==> src/rtl/regfile_wb_if.sv <==
// Bus between the W pipeline register / decode stage and the writeback register file.
interface regfile_wb_if #(
  parameter int DW    = 8,
  parameter int NREG  = 8,
  parameter int CNT_W = 16
);
  localparam int AW = $clog2(NREG);

  logic [DW-1:0]    RD1W;
  logic [DW-1:0]    ALUResultW;
  logic [DW-1:0]    ReadDataW;
  logic [AW-1:0]    WA3W;
  logic [AW-1:0]    WA4W;
  logic             RegWriteAW;
  logic             RegWriteBW;
  logic             MemtoRegW;
  logic [AW-1:0]    RA1D;
  logic [AW-1:0]    RA2D;
  logic [DW-1:0]    RD1D;
  logic [DW-1:0]    RD2D;
  logic [DW-1:0]    ResultW;
  logic [AW-1:0]    DbgAddr;
  logic [DW-1:0]    DbgData;
  logic [CNT_W-1:0] CommitCnt;

  modport master (
    output RD1W, ALUResultW, ReadDataW, WA3W, WA4W, RegWriteAW, RegWriteBW,
    output MemtoRegW, RA1D, RA2D, DbgAddr,
    input  RD1D, RD2D, ResultW, DbgData, CommitCnt
  );

  modport slave (
    input  RD1W, ALUResultW, ReadDataW, WA3W, WA4W, RegWriteAW, RegWriteBW,
    input  MemtoRegW, RA1D, RA2D, DbgAddr,
    output RD1D, RD2D, ResultW, DbgData, CommitCnt
  );
endinterface

==> src/rtl/regfile_wb.sv <==
// Writeback stage and architectural register file: MemtoReg select, two write
// ports (A = result, B = RD1 for swap/move), bypassed decode reads, registered
// debug read and a retired-write counter.
module regfile_wb #(
  parameter int DW      = 8,
  parameter int NREG    = 8,
  parameter bit R0_ZERO = 1'b1,
  parameter int CNT_W   = 16
) (
  input  logic         clk,
  input  logic         reset_n,
  regfile_wb_if.slave  bus
);
  localparam int AW = $clog2(NREG);

  logic [DW-1:0] regs [NREG];
  logic          weA;
  logic          weB;
  logic          aToZero;
  logic          bToZero;
  logic          collide;

  // Writeback result select
  always_comb begin
    bus.ResultW = bus.MemtoRegW ? bus.ReadDataW : bus.ALUResultW;
  end

  // Effective write enables after R0 discard and A-over-B collision filtering;
  // enables gate every address compare so X on an idle port cannot leak through
  always_comb begin
    aToZero = R0_ZERO && (bus.WA3W == '0);
    bToZero = R0_ZERO && (bus.WA4W == '0);
    collide = bus.RegWriteAW && bus.RegWriteBW && (bus.WA3W == bus.WA4W);
    weA     = bus.RegWriteAW && !aToZero;
    weB     = bus.RegWriteBW && !bToZero && !collide;
  end

  // Register array; port B is dropped on collision so each entry has one writer per cycle
  always_ff @(posedge clk or negedge reset_n) begin
    if (!reset_n) begin
      for (int i = 0; i < NREG; i++) begin
        regs[i] <= '0;
      end
    end else begin
      if (weA) begin
        regs[bus.WA3W] <= bus.ResultW;
      end
      if (weB) begin
        regs[bus.WA4W] <= bus.RD1W;
      end
    end
  end

  // Decode read port 1 with write-through bypass, A has priority like the collision rule
  always_comb begin
    bus.RD1D = regs[bus.RA1D];
    if (R0_ZERO && (bus.RA1D == '0)) begin
      bus.RD1D = '0;
    end else if (bus.RegWriteAW && (bus.WA3W == bus.RA1D)) begin
      bus.RD1D = bus.ResultW;
    end else if (bus.RegWriteBW && (bus.WA4W == bus.RA1D)) begin
      bus.RD1D = bus.RD1W;
    end
  end

  // Decode read port 2 with the same bypass rules
  always_comb begin
    bus.RD2D = regs[bus.RA2D];
    if (R0_ZERO && (bus.RA2D == '0)) begin
      bus.RD2D = '0;
    end else if (bus.RegWriteAW && (bus.WA3W == bus.RA2D)) begin
      bus.RD2D = bus.ResultW;
    end else if (bus.RegWriteBW && (bus.WA4W == bus.RA2D)) begin
      bus.RD2D = bus.RD1W;
    end
  end

  // Debug read samples the pre-write array contents, no bypass
  always_ff @(posedge clk or negedge reset_n) begin
    if (!reset_n) begin
      bus.DbgData <= '0;
    end else begin
      bus.DbgData <= regs[bus.DbgAddr];
    end
  end

  // Commit counter advances by the number of effective writes and wraps naturally
  always_ff @(posedge clk or negedge reset_n) begin
    if (!reset_n) begin
      bus.CommitCnt <= '0;
    end else begin
      bus.CommitCnt <= bus.CommitCnt + CNT_W'(weA) + CNT_W'(weB);
    end
  end

  logic unusedAw;
  assign unusedAw = (AW == 0);
endmodule
==> src/flat_wrapper.sv <==
// flat-port wrapper written by rule: the top's interface ports become plain ports
module regfile_wb_flat 
#(
  parameter int DW      = 8,
  parameter int NREG    = 8,
  parameter bit R0_ZERO = 1'b1,
  parameter int CNT_W   = 16
)
  (clk, reset_n, bus_RD1W, bus_ALUResultW, bus_ReadDataW, bus_WA3W, bus_WA4W, bus_RegWriteAW, bus_RegWriteBW, bus_MemtoRegW, bus_RA1D, bus_RA2D, bus_DbgAddr, bus_RD1D, bus_RD2D, bus_ResultW, bus_DbgData, bus_CommitCnt);
  regfile_wb_if #(.DW(DW), .NREG(NREG), .CNT_W(CNT_W)) bus_i ();
  input  logic clk;
  input  logic reset_n;
  input wire logic [$bits(bus_i.RD1W)-1:0] bus_RD1W;
  input wire logic [$bits(bus_i.ALUResultW)-1:0] bus_ALUResultW;
  input wire logic [$bits(bus_i.ReadDataW)-1:0] bus_ReadDataW;
  input wire logic [$bits(bus_i.WA3W)-1:0] bus_WA3W;
  input wire logic [$bits(bus_i.WA4W)-1:0] bus_WA4W;
  input wire logic [$bits(bus_i.RegWriteAW)-1:0] bus_RegWriteAW;
  input wire logic [$bits(bus_i.RegWriteBW)-1:0] bus_RegWriteBW;
  input wire logic [$bits(bus_i.MemtoRegW)-1:0] bus_MemtoRegW;
  input wire logic [$bits(bus_i.RA1D)-1:0] bus_RA1D;
  input wire logic [$bits(bus_i.RA2D)-1:0] bus_RA2D;
  input wire logic [$bits(bus_i.DbgAddr)-1:0] bus_DbgAddr;
  output wire logic [$bits(bus_i.RD1D)-1:0] bus_RD1D;
  output wire logic [$bits(bus_i.RD2D)-1:0] bus_RD2D;
  output wire logic [$bits(bus_i.ResultW)-1:0] bus_ResultW;
  output wire logic [$bits(bus_i.DbgData)-1:0] bus_DbgData;
  output wire logic [$bits(bus_i.CommitCnt)-1:0] bus_CommitCnt;
  assign bus_i.RD1W = bus_RD1W;
  assign bus_i.ALUResultW = bus_ALUResultW;
  assign bus_i.ReadDataW = bus_ReadDataW;
  assign bus_i.WA3W = bus_WA3W;
  assign bus_i.WA4W = bus_WA4W;
  assign bus_i.RegWriteAW = bus_RegWriteAW;
  assign bus_i.RegWriteBW = bus_RegWriteBW;
  assign bus_i.MemtoRegW = bus_MemtoRegW;
  assign bus_i.RA1D = bus_RA1D;
  assign bus_i.RA2D = bus_RA2D;
  assign bus_i.DbgAddr = bus_DbgAddr;
  assign bus_RD1D = bus_i.RD1D;
  assign bus_RD2D = bus_i.RD2D;
  assign bus_ResultW = bus_i.ResultW;
  assign bus_DbgData = bus_i.DbgData;
  assign bus_CommitCnt = bus_i.CommitCnt;
  regfile_wb #(.DW(DW), .NREG(NREG), .R0_ZERO(R0_ZERO), .CNT_W(CNT_W)) u_core (.clk(clk), .reset_n(reset_n), .bus(bus_i));
endmodule
==> config.mk <==
export PLATFORM = asap7
export DESIGN_NAME = regfile_wb_flat
export DESIGN_NICKNAME = d
export VERILOG_FILES = /design/src/rtl/regfile_wb_if.sv /design/src/rtl/regfile_wb.sv /design/src/flat_wrapper.sv
export SDC_FILE = /design/constraint.sdc
export NUM_CORES = 1
export LEC_CHECK = 0
export ABC_AREA = 1
export BUFFER_PORTS_ARGS = -buffer_cell BUFx4_ASAP7_75t_R
export CORE_ASPECT_RATIO = 1.4
export CORE_UTILIZATION = 55
export CORNER = WC
export CTS_CLUSTER_SIZE = 10
export DETAILED_ROUTE_END_ITERATION = 10
export GPL_TIMING_DRIVEN = 1
export PLACE_DENSITY = 0.77
export SETUP_SLACK_MARGIN = 20.0
export SYNTH_ARGS = -nofsm -noshare
export SYNTH_HDL_FRONTEND = slang
export SYNTH_SLANG_ARGS = --single-unit
export TNS_END_PERCENT = 20
==> constraint.sdc <==
# times in ps, capacitances in fF
create_clock -name clk -period 880 [get_ports clk]
set_input_delay 132 -clock clk [delete_from_list [all_inputs] [get_ports clk]]
set_output_delay 132 -clock clk [all_outputs]
set_load 0.5 [all_outputs]
==> results of run 1 <==
[area by class of cell]
cell class | count | area (um^2) | area share [%]
timing repair buffer | 98 | 9.80 | 8.06
clock buffer | 10 | 1.09 | 0.900
sequential | 80 | 30.3 | 25.0
clock inverter | 6 | 1.04 | 0.852
tie | 80 | 3.50 | 2.88
inverter | 136 | 6.07 | 4.99
tap | 122 | 3.56 | 2.93
multi-input combinational | 627 | 66.1 | 54.4
[cell families (layout without fill, tap and decap cells)]
| kind of cell | after synthesis | in the layout | share of synthesized area, % |
|---|---|---|---|
| other | 1 | 80 | 0.0406 |
| buffers and inverters | 201 | 250 | 10.4 |
| AND/OR/NAND/NOR | 252 | 252 | 22.9 |
| AO/OA/AOI/OAI | 349 | 349 | 34.6 |
| adder cells (fa/ha/maj) | 1 | 1 | 0.189 |
| flip-flops | 80 | 80 | 28.1 |
| XOR/XNOR | 25 | 25 | 3.73 |
[routing by layer]
| metal | vias to the layer above | wire [um] | GRT usage [%] |
|---|---|---|---|
| M4 | 85 | 259 | 2.89 |
| M1 | 3118 | - | - |
| M7 | - | 0 | 0 |
| M5 | 0 | 98 | 3.74 |
| M2 | 4594 | 837 | 26.2 |
| M6 | 0 | 0 | 0 |
| M3 | 505 | 1520 | 30.5 |
[cells in the mapped netlist, types with 8 or more instances]
master	number
XOR2x2_ASAP7_75t_R	20
OA21x2_ASAP7_75t_R	56
OAI21x1_ASAP7_75t_R	91
AND2x2_ASAP7_75t_R	18
INVx1_ASAP7_75t_R	128
AO21x1_ASAP7_75t_R	99
NAND2x1_ASAP7_75t_R	123
DFFASRHQNx1_ASAP7_75t_R	80
NAND3x1_ASAP7_75t_R	25
NOR2x1_ASAP7_75t_R	59
AO22x1_ASAP7_75t_R	16
BUFx2_ASAP7_75t_R	56
AOI21x1_ASAP7_75t_R	81
INVx2_ASAP7_75t_R	8
[worst paths after layout]
path | from | to | slack, ps | depth (start not counted)
worst max-delay path | bus_RA2D[1] | bus_RD2D[3] | 177 | 8
worst min-delay path | reset_n | u_core.bus.CommitCnt[6] | 67 | 1
worst max register to register | u_core.bus.CommitCnt[0] | u_core.bus.CommitCnt[13] | 348 | 10
worst min register to register | u_core.regs[4] | u_core.regs[4] | 81 | 1
max in group asynchronous | reset_n | u_core.regs[18] | 614 | 2
min in group clk | bus_RD1W[0] | u_core.regs[16] | 81 | 3
[sequential cells by signal, summed over array words and instances (netlist names)]
| signal | flops |
|---|---|
| u_core.bus.CommitCnt | 16 |
| u_core.regs | 56 |
| u_core.bus.DbgData | 8 |
[report_power, final]
part           leakage (nW)  internal [mW]  switching (mW)
sequential              187         0.0979          0.0221
clock                  28.4         0.0210          0.0330
combinational           999         0.0666          0.0677
[through the flow]
step,cell area [um^2],hold slack (ps),std cells,setup WS (ps)
6_report,122,66.6,1159,177
5_1_grt,122,63.6,1159,168
4_1_cts,122,68.3,1159,187
3_5_place_dp,119,82.3,1143,153
3_3_place_gp,119,81.6,1143,161
2_1_floorplan,111,79.1,988,213
==> flow_summary.ini, run 1 <==
[place]
dp_hpwl_mm = 2.14
port-buffer-count = 91
gp_routability_congestion = 0.609

[synth]
netlist_instances = 909
postSynth.asyncResetShare_pct = 100
synth_seq_area_share_pct = 28.1
synth.yosys.warnings = 1
synthDistinctLibCells = 32
synth_seq_cells = 80
yosys.area.top_type = DFFASRHQNx1_ASAP7_75t_R
netlist_top_cells_area = DFFASRHQNx1_ASAP7_75t_R (28%), NAND2x1_ASAP7_75t_R (10%), OAI21x1_ASAP7_75t_R (9.8%), AOI21x1_ASAP7_75t_R (8.8%), AO21x1_ASAP7_75t_R (8.0%)
synth.cell_area_um2 = 108
synthesis.area_per_instance_um2 = 0.119
postSynth.topFlopCell = DFFASRHQNx1_ASAP7_75t_R
synth_top_area_share_pct = 28.1

[setup_path]
path_class = input port to primary output
critical-path-max-stage-delay_ps = 139
cp-end-kind = primary output
setup.worst_path.start_class = input port
critical_path.cell_chain = BUFx4, INVx1, NAND2x1, OA21x2, AND4x1, AO21x1, AOI21x1, BUFx4
required_time_of_the_worst_setup_path_ps = 748
critPathBufInv = 3
critical_path_arrival_ps = 571
worstPathMaxFanout = 16
critical-path-top-cell-by-count = BUFx4_ASAP7_75t_R
critPathTopFamily = simple AND/OR/NAND/NOR gates
slowest_stage = AND4x1_ASAP7_75t_R

[drt]
detailedRoute.firstIterationViolations = 154
first_pass_detailed_route_iteration_total = 4
final_routed_drc_violation_total = 0
route.antenna.remaining_nets = 0
detail_route.wl_per_cell_um = 2.34
totalWireLength_mm = 2.71
via_count = 8302
vias_per_cell = 7.16

[die]
total_core_area_um2 = 194
design.die.area_um2 = 257
initial_core_util_pct = 55.6
placementRows = 61
die_w_um = 13.8
die_height_um = 18.6
io_pins = 92

[clocking]
cts.reportedPaths.clkPinSlew_ps = 41
post_cts_setup_buffer_count = 0
buffer_depth_of_the_longest_clock_path = 2
clock_tree.root_cell = BUFx4_ASAP7_75t_R
ctsHtreeMaxLevel = 3
clkLatencyLatePin_ps = 99
cts.sinks = 80
cts_made_buffers = 9
number_of_hold_buffers_added_after_cts = 0
cts_tree = built
cts-resized-gates = 0

[cells_and_area]
layout-area-overhead-vs-synth_pct = 12.8
layout.cells.most_common = INVx1_ASAP7_75t_R
final_cell_mix = INVx1_ASAP7_75t_R (128), NAND2x1_ASAP7_75t_R (123), BUFx4_ASAP7_75t_R (100)
share_of_final_layout_standard_cells_stronger_than_drive_strength_1_pct = 22.1
end_of_flow_core_utilization_pct = 62.7
final_net_count = 1077
diodes = 0
nFillCells = 1131

[sta]
slew_headroom_pct = 17.7
setup_tns_ps = 0
slew_violations = 0
setup_viol = 0
clock_skew_ps = 6.73
final_hold_viol_count = 0
unrepaired_setup_endpoints_after_global_routing = no
timing_worst_slew_pin_value_ps = 263
tcrit_tclk_final_pct = 79.9
clock.fmax_mhz = 1420
fin_crit_ps = 703

[global_route]
number_of_global_route_vias_before_repair = 7509
global_route.overflow_total = 0
maximum_number_of_pins_on_one_net_before_global_route_repair = 58
wire_length_of_the_first_global_routing_pass_mm = 4.14
grt_use_total_pct = 13.1

[power]
vdd.ir_drop.worst_mv = 1.30
pwr_density_cell_mw_per_mm2 = 2550
total_power_mw = 0.310
power.leakage_nw = 1210

[worst_hold_path]
hp-class = input port to asynchronous set/reset pin

[job]
max_cap_viol_count = 0

[status]
outcome = completed
(Power assumes the default switching activity.)
==> run 2, diff against run 1 <==
--- a/config.mk
+++ b/config.mk
@@ -8,12 +8,12 @@
 export ABC_AREA = 1
 export BUFFER_PORTS_ARGS = -buffer_cell BUFx4_ASAP7_75t_R
 export CORE_ASPECT_RATIO = 1.4
-export CORE_UTILIZATION = 55
+export CORE_UTILIZATION = 54
 export CORNER = WC
 export CTS_CLUSTER_SIZE = 10
 export DETAILED_ROUTE_END_ITERATION = 10
 export GPL_TIMING_DRIVEN = 1
-export PLACE_DENSITY = 0.77
+export PLACE_DENSITY = 0.79
 export SETUP_SLACK_MARGIN = 20.0
 export SYNTH_ARGS = -nofsm -noshare
 export SYNTH_HDL_FRONTEND = slang
==> constraint.sdc (replaced) <==
# times in ps, capacitances in fF
create_clock -name clk -period 580 [get_ports clk]
set_input_delay 87 -clock clk [delete_from_list [all_inputs] [get_ports clk]]
set_output_delay 87 -clock clk [all_outputs]
set_load 0.5 [all_outputs]
==> run 2 against run 1 <==
Compared with the run above: first-iteration DRC count grew 0.65%; count of clock-buffer cells in the layout grew 1; final area increased by 3.0%; utilization grew 1.3 points; global-route usage rose by 0.37 points; die area up 1.6%; highest routed layer is now M7; sequential power rose by 50%; sequential cell count did not move; worst setup slack got worse by 150 ps; clock skew up 0.41 ps; largest power group unchanged.
==> flow_summary.ini, run 2 (synthesis results as in run 1) <==
[drt]
wl_m4_um = 285
wl_m3_mm = 1.57
detailedRoute.firstIterationViolations = 155
vias_per_cell = 7.27
detail_route.wl_per_cell_um = 2.38
wl_m2_um = 828
final_routed_drc_violation_total = 0
route.antenna.remaining_nets = 0
first_pass_detailed_route_iteration_total = 4
totalWireLength_mm = 2.84
via_count = 8697

[setup_path]
critical-path-max-stage-delay_ps = 73
ff2ff_path_depth = 10
regToRegEndpoint = u_core.bus.CommitCnt[13]
worstReg2RegStart = u_core.bus.CommitCnt[0]
critical_path_arrival_ps = 469
path_class = input port to primary output
worstPathMaxFanout = 8
required_time_of_the_worst_setup_path_ps = 493
cp-end-kind = primary output
setup.worst_path.start_class = input port
reg2reg_slack_ps = 118
slowest_stage = INVx1_ASAP7_75t_R
critical_path.cell_chain = BUFx4, BUFx2, XNOR2x2, INVx1, OR4x1, INVx1, AOI21x1, AOI21x1, BUFx4

[die]
design.die.area_um2 = 261
placementRows = 61
initial_core_util_pct = 55.1
io_pins = 92
die_w_um = 13.9
total_core_area_um2 = 196
die_height_um = 18.7

[cells_and_area]
final_cell_mix = INVx1_ASAP7_75t_R (127), NAND2x1_ASAP7_75t_R (121), BUFx4_ASAP7_75t_R (100)
share_of_final_layout_standard_cells_stronger_than_drive_strength_1_pct = 25.2
register_ranked_first_by_flip_flop_count = u_core.regs
layout.cells.most_common = INVx1_ASAP7_75t_R
reg_top3 = u_core.regs x56, u_core.bus.CommitCnt x16, u_core.bus.DbgData x8
end_of_flow_core_utilization_pct = 64.0
largest_register_ff_count = 56
layout-area-overhead-vs-synth_pct = 16.1
final_net_count = 1114
diodes = 0

[sta]
slew_headroom_pct = 22.7
clock_skew_ps = 7.14
final_hold_viol_count = 0
fin_crit_ps = 556
setup_viol = 0
clock.fmax_mhz = 1800
timing_worst_slew_pin_value_ps = 247
tcrit_tclk_final_pct = 95.8
slew_violations = 0
unrepaired_setup_endpoints_after_global_routing = no
setup_tns_ps = 0

[global_route]
wire_length_of_the_first_global_routing_pass_mm = 4.32
global_route.overflow_total = 0
number_of_global_route_vias_before_repair = 7968
maximum_number_of_pins_on_one_net_before_global_route_repair = 59
grt_use_total_pct = 13.5

[clocking]
ctsHtreeMaxLevel = 3
cts.sinks = 80
post_cts_setup_buffer_count = 0
clkLatencyLatePin_ps = 99
number_of_hold_buffers_added_after_cts = 0
clock_tree.root_cell = BUFx4_ASAP7_75t_R
cts_made_buffers = 9
cts_tree = built
buffer_depth_of_the_longest_clock_path = 2
cts.reportedPaths.clkPinSlew_ps = 41
cts-resized-gates = 0

[power]
p_switching_mw = 0.190
pwr_density_cell_mw_per_mm2 = 3850
vdd.ir_drop.worst_mv = 1.95
power.leakage_nw = 1280
power.switching_fraction_pct = 39.4
power_frac_comb_pct = 44.3
cellInternalPower_mw = 0.290
seq_power_share_pct = 37.5
pwr-share-clk_pct = 18.2

[place]
gp_routability_congestion = 0.628
port-buffer-count = 91
dp_hpwl_mm = 2.27

[worst_hold_path]
hp-class = input port to asynchronous set/reset pin

[status]
outcome = completed

[job]
max_cap_viol_count = 0
run 2: through the flow:
step           power (mW)  std cells  hold slack, ps  setup WS [ps]  instance area, um^2
4_1_cts             0.480       1196            21.7           30.6                  125
3_3_place_gp        0.393       1180            81.6          0.579                  123
5_1_grt             0.496       1196            6.55           20.8                  125
2_1_floorplan       0.330        988            58.8           5.95                  112
6_report            0.481       1196            8.85           24.2                  125
3_5_place_dp        0.395       1180            82.6          -4.41                  123
run 2: area by class of cell:
class | count | area (um^2)
flip-flops and latches | 80 | 30.3
repair buffers | 135 | 12.8
tie cells | 80 | 3.50
inverters | 136 | 6.08
well taps | 122 | 3.56
fillers | 1122 | 70.5
multi-input cells | 627 | 66.4
clock buffers | 11 | 1.30
clock inverters | 5 | 1.17
run 2: worst max-delay path by stage:
stage / from / endpoint / slack (ps) / cells past startpoint
3_3_place_gp: bus_WA3W[0] / u_core.bus.CommitCnt[13] / 0.6 / 14
2_1_floorplan: bus_WA4W[0] / u_core.bus.CommitCnt[13] / 6 / 14
4_1_cts: bus_WA4W[1] / bus_RD2D[5] / 31 / 9
5_1_grt: bus_WA4W[1] / bus_RD2D[5] / 21 / 9
6_report: bus_WA4W[1] / bus_RD2D[5] / 24 / 9
3_5_place_dp: bus_WA3W[0] / u_core.bus.CommitCnt[13] / -4 / 14
run 2: routing by layer:
metal,up-vias,part of all wire [%],GRT usage (%)
M1,3193,-,-
M7,-,0.11,0
M2,4726,29,26.0
M6,6,0,0
M4,118,10,2.62
M5,6,5.5,5.16
M3,648,55,31.4
run 2: power by group through the flow:
stage	combinational, mW	clock [mW]	sequential [mW]
final	0.213	0.0878	0.180
after global routing	0.222	0.0916	0.182
after CTS	0.212	0.0877	0.180
after detailed placement	0.212	0	0.183
after global placement	0.210	0	0.183
after floorplan	0.156	0	0.175
run 2: worst max-delay path: cells and delay by family:
family,cells,cell delay [ps]
simple gates,1,63
xor+xnor,1,48
compound gates,2,60
buf+inv,5,208
==> run 3, diff against run 2 <==
--- a/config.mk
+++ b/config.mk
@@ -5,15 +5,15 @@
 export SDC_FILE = /design/constraint.sdc
 export NUM_CORES = 1
 export LEC_CHECK = 0
-export ABC_AREA = 1
-export BUFFER_PORTS_ARGS = -buffer_cell BUFx4_ASAP7_75t_R
 export CORE_ASPECT_RATIO = 1.4
-export CORE_UTILIZATION = 54
+export CORE_UTILIZATION = 55
 export CORNER = WC
+export CTS_BUF_LIST = BUFx8_ASAP7_75t_R BUFx16f_ASAP7_75t_R
 export CTS_CLUSTER_SIZE = 10
 export DETAILED_ROUTE_END_ITERATION = 10
+export DONT_BUFFER_PORTS = 1
 export GPL_TIMING_DRIVEN = 1
-export PLACE_DENSITY = 0.79
+export PLACE_DENSITY = 0.76
 export SETUP_SLACK_MARGIN = 20.0
 export SYNTH_ARGS = -nofsm -noshare
 export SYNTH_HDL_FRONTEND = slang
==> run 3 against run 2 <==
Compared with the run above: clock skew fell by 0.51 ps; via count shrank 13%; largest power group is now sequential cells; largest cell class unchanged; worst hold slack better by 3.7 ps; worst setup slack better by 68 ps; critical path type is now input port to flop.
==> flow_summary.ini, run 3 <==
[drt]
vias_per_cell = 8.23
detailedRoute.firstIterationViolations = 296
detail_route.wl_per_cell_um = 2.84
via_count = 7544
totalWireLength_mm = 2.61
final_routed_drc_violation_total = 0
route.antenna.remaining_nets = 0
first_pass_detailed_route_iteration_total = 4

[sta]
tcrit_tclk_final_pct = 84.1
timing_worst_slew_pin_value_ps = 247
setup_viol = 0
hold-worst-slack_ps = 12.5
setup_slack_ps = 92.2
clock_skew_ps = 6.62
fin_crit_ps = 488
final_hold_viol_count = 0
slew_headroom_pct = 22.9
clock.fmax_mhz = 2050
slew_violations = 0
unrepaired_setup_endpoints_after_global_routing = no

[global_route]
number_of_global_route_vias_before_repair = 6767
grt_use_total_pct = 14.0
wire_length_of_the_first_global_routing_pass_mm = 3.86
global_route.overflow_total = 0
maximum_number_of_pins_on_one_net_before_global_route_repair = 81

[synth]
yosys.area.top_type = DFFASRHQNx1_ASAP7_75t_R
synth.cell_area_um2 = 92.8
postSynth.topFlopCell = DFFASRHQNx1_ASAP7_75t_R
netlist_instances = 750
synthDistinctLibCells = 30
library_cell_with_the_highest_instance_count_after_synthesis = AO21x1_ASAP7_75t_R
synth.yosys.warnings = 1
netlist_top_cells_area = DFFASRHQNx1_ASAP7_75t_R (33%), AO21x1_ASAP7_75t_R (12%), OA21x2_ASAP7_75t_R (7.5%), AND2x2_ASAP7_75t_R (5.7%), NAND2x1_ASAP7_75t_R (5.6%)
synth_seq_cells = 80
synth_top_area_share_pct = 32.7
synth_seq_area_share_pct = 32.7
postSynth.asyncResetShare_pct = 100
synth.cells.most_frequent = AO21x1_ASAP7_75t_R (127), INVx1_ASAP7_75t_R (85), DFFASRHQNx1_ASAP7_75t_R (80), OA21x2_ASAP7_75t_R (68), AND2x2_ASAP7_75t_R (61)
synthesis.area_per_instance_um2 = 0.124

[clocking]
cts_made_buffers = 9
post_cts_setup_buffer_count = 0
ctsHtreeMaxLevel = 3
number_of_hold_buffers_added_after_cts = 1
cts.reportedPaths.clkPinSlew_ps = 30
cts.sinks = 80
clock_tree.root_cell = BUFx8_ASAP7_75t_R
clkLatencyLatePin_ps = 80
buffer_depth_of_the_longest_clock_path = 2
cts_tree = built

[setup_path]
cp-end-kind = flop
path_class = input port to flop
regToRegEndpoint = u_core.bus.CommitCnt[15]
timing.critical_path.from = bus_WA3W[0]
last_element_of_the_critical_path = u_core.bus.CommitCnt[15]
setup.worst_path.start_class = input port
ff2ff_path_depth = 7
critical_path_arrival_ps = 534
worstPathMaxFanout = 11
worstReg2RegStart = u_core.bus.CommitCnt[0]
reg2reg_slack_ps = 95
required_time_of_the_worst_setup_path_ps = 626

[place]
detailed_place.area_um2 = 96.5
placedCellCount = 900
detailedPlace.worstSlack_ps = 2.99
gp_routability_congestion = 0.574
dp_hpwl_mm = 1.85
port-buffer-count = 0

[cells_and_area]
reg_top3 = u_core.regs x56, u_core.bus.CommitCnt x16, u_core.bus.DbgData x8
layout-area-overhead-vs-synth_pct = 6.50
diodes = 0
layout.cells.most_common = AO21x1_ASAP7_75t_R
largest_register_ff_count = 56
register_ranked_first_by_flip_flop_count = u_core.regs
instances_no_fill = 917
share_of_final_layout_standard_cells_stronger_than_drive_strength_1_pct = 28.0
final_cell_mix = AO21x1_ASAP7_75t_R (127), INVx1_ASAP7_75t_R (85), DFFASRHQNx1_ASAP7_75t_R (80), TIEHIx1_ASAP7_75t_R (80), OA21x2_ASAP7_75t_R (68)
layout.cell_area.non_filler_um2 = 98.9
final_net_count = 845

[die]
die_w_um = 13.0
placementRows = 56
io_pins = 92
initial_core_util_pct = 56.3
die_height_um = 17.4
total_core_area_um2 = 165
design.die.area_um2 = 225

[power]
vdd.ir_drop.worst_mv = 2.91
power.leakage_nw = 906
total_power_mw = 0.447
pwr_density_cell_mw_per_mm2 = 4520

[worst_hold_path]
hp-class = input port to flop
worstHoldPathCells = 1

[status]
outcome = completed

[job]
max_cap_viol_count = 0
[run 3: cell count changes after synthesis, moves of 12 or more]
cell,previous run,this run
AO21x1_ASAP7_75t_R,99,127
AOI21x1_ASAP7_75t_R,81,0
AO22x1_ASAP7_75t_R,16,32
NAND3x1_ASAP7_75t_R,25,0
NAND2x1_ASAP7_75t_R,123,59
OA21x2_ASAP7_75t_R,56,68
OAI21x1_ASAP7_75t_R,91,23
NOR2x1_ASAP7_75t_R,59,28
AND2x2_ASAP7_75t_R,18,61
AO221x1_ASAP7_75t_R,0,23
BUFx2_ASAP7_75t_R,56,42
OA211x2_ASAP7_75t_R,2,34
INVx1_ASAP7_75t_R,128,85
[run 3: cell families after synthesis]
group,after synthesis,synth area share [%]
buffers and inverters,131,7.68
AO/OA/AOI/OAI,311,35.4
other,1,0.0471
flip-flops,80,32.7
AND/OR/NAND/NOR,200,19.5
XOR/XNOR,26,4.51
adder cells (fa/ha/maj),1,0.220
[run 3: per-stage QoR]
step | utilization, % | setup TNS [ps]
global route | 59.9 | 0
floorplan | - | -95.2
global placement | 58.5 | 0
finish | 59.9 | 0
detailed placement | 58.5 | 0
CTS | 59.9 | 0
[run 3: worst min path at each step]
stage / end / slack [ps] / from
after floorplan: u_core.bus.CommitCnt[0] / 59 / reset_n
after global placement: u_core.bus.CommitCnt[4] / 63 / reset_n
after detailed placement: u_core.bus.CommitCnt[4] / 63 / reset_n
after CTS: u_core.regs[13] / 15 / bus_RD1W[5]
after global routing: u_core.regs[11] / 10 / bus_RD1W[3]
final: u_core.regs[11] / 13 / bus_RD1W[3]
[run 3: routing by layer]
metal	share of wire [%]	vias to the layer above	wire length [um]	GRT usage (%)
M3	52	748	1360	31.0
M1	-	2621	-	-
M6	0.038	2	1	0
M4	16	103	410	5.11
M7	0.35	-	9	0.400
M5	4.3	4	111	3.96
M2	27	4066	709	27.3
[run 3: worst max-delay path: stages]
cell and delay, ps:
XOR2x2_ASAP7_75t_R 44, OR4x2_ASAP7_75t_R 26, AND3x1_ASAP7_75t_R 43, FAx1_ASAP7_75t_R 40, OR5x1_ASAP7_75t_R 85, OR4x1_ASAP7_75t_R 70
OR3x1_ASAP7_75t_R 62, OR3x1_ASAP7_75t_R 56, XNOR2x1_ASAP7_75t_R 20
[run 3: where the power goes]
part | switching [mW] | total (mW) | internal [mW]
registers | 0.0304 | 0.183 | 0.153
clock network | 0.0483 | 0.0971 | 0.0487
logic | 0.0728 | 0.166 | 0.0930
[run 3: final cells by class]
type / count / area [um^2]
timing repair buffer: 6 / 0.539
clock inverter: 6 / 0.423
tie: 80 / 3.50
fill: 930 / 66.1
multi-input combinational: 538 / 55.3
sequential: 80 / 30.3
tap: 112 / 3.27
clock buffer: 10 / 1.75
inverter: 85 / 3.73
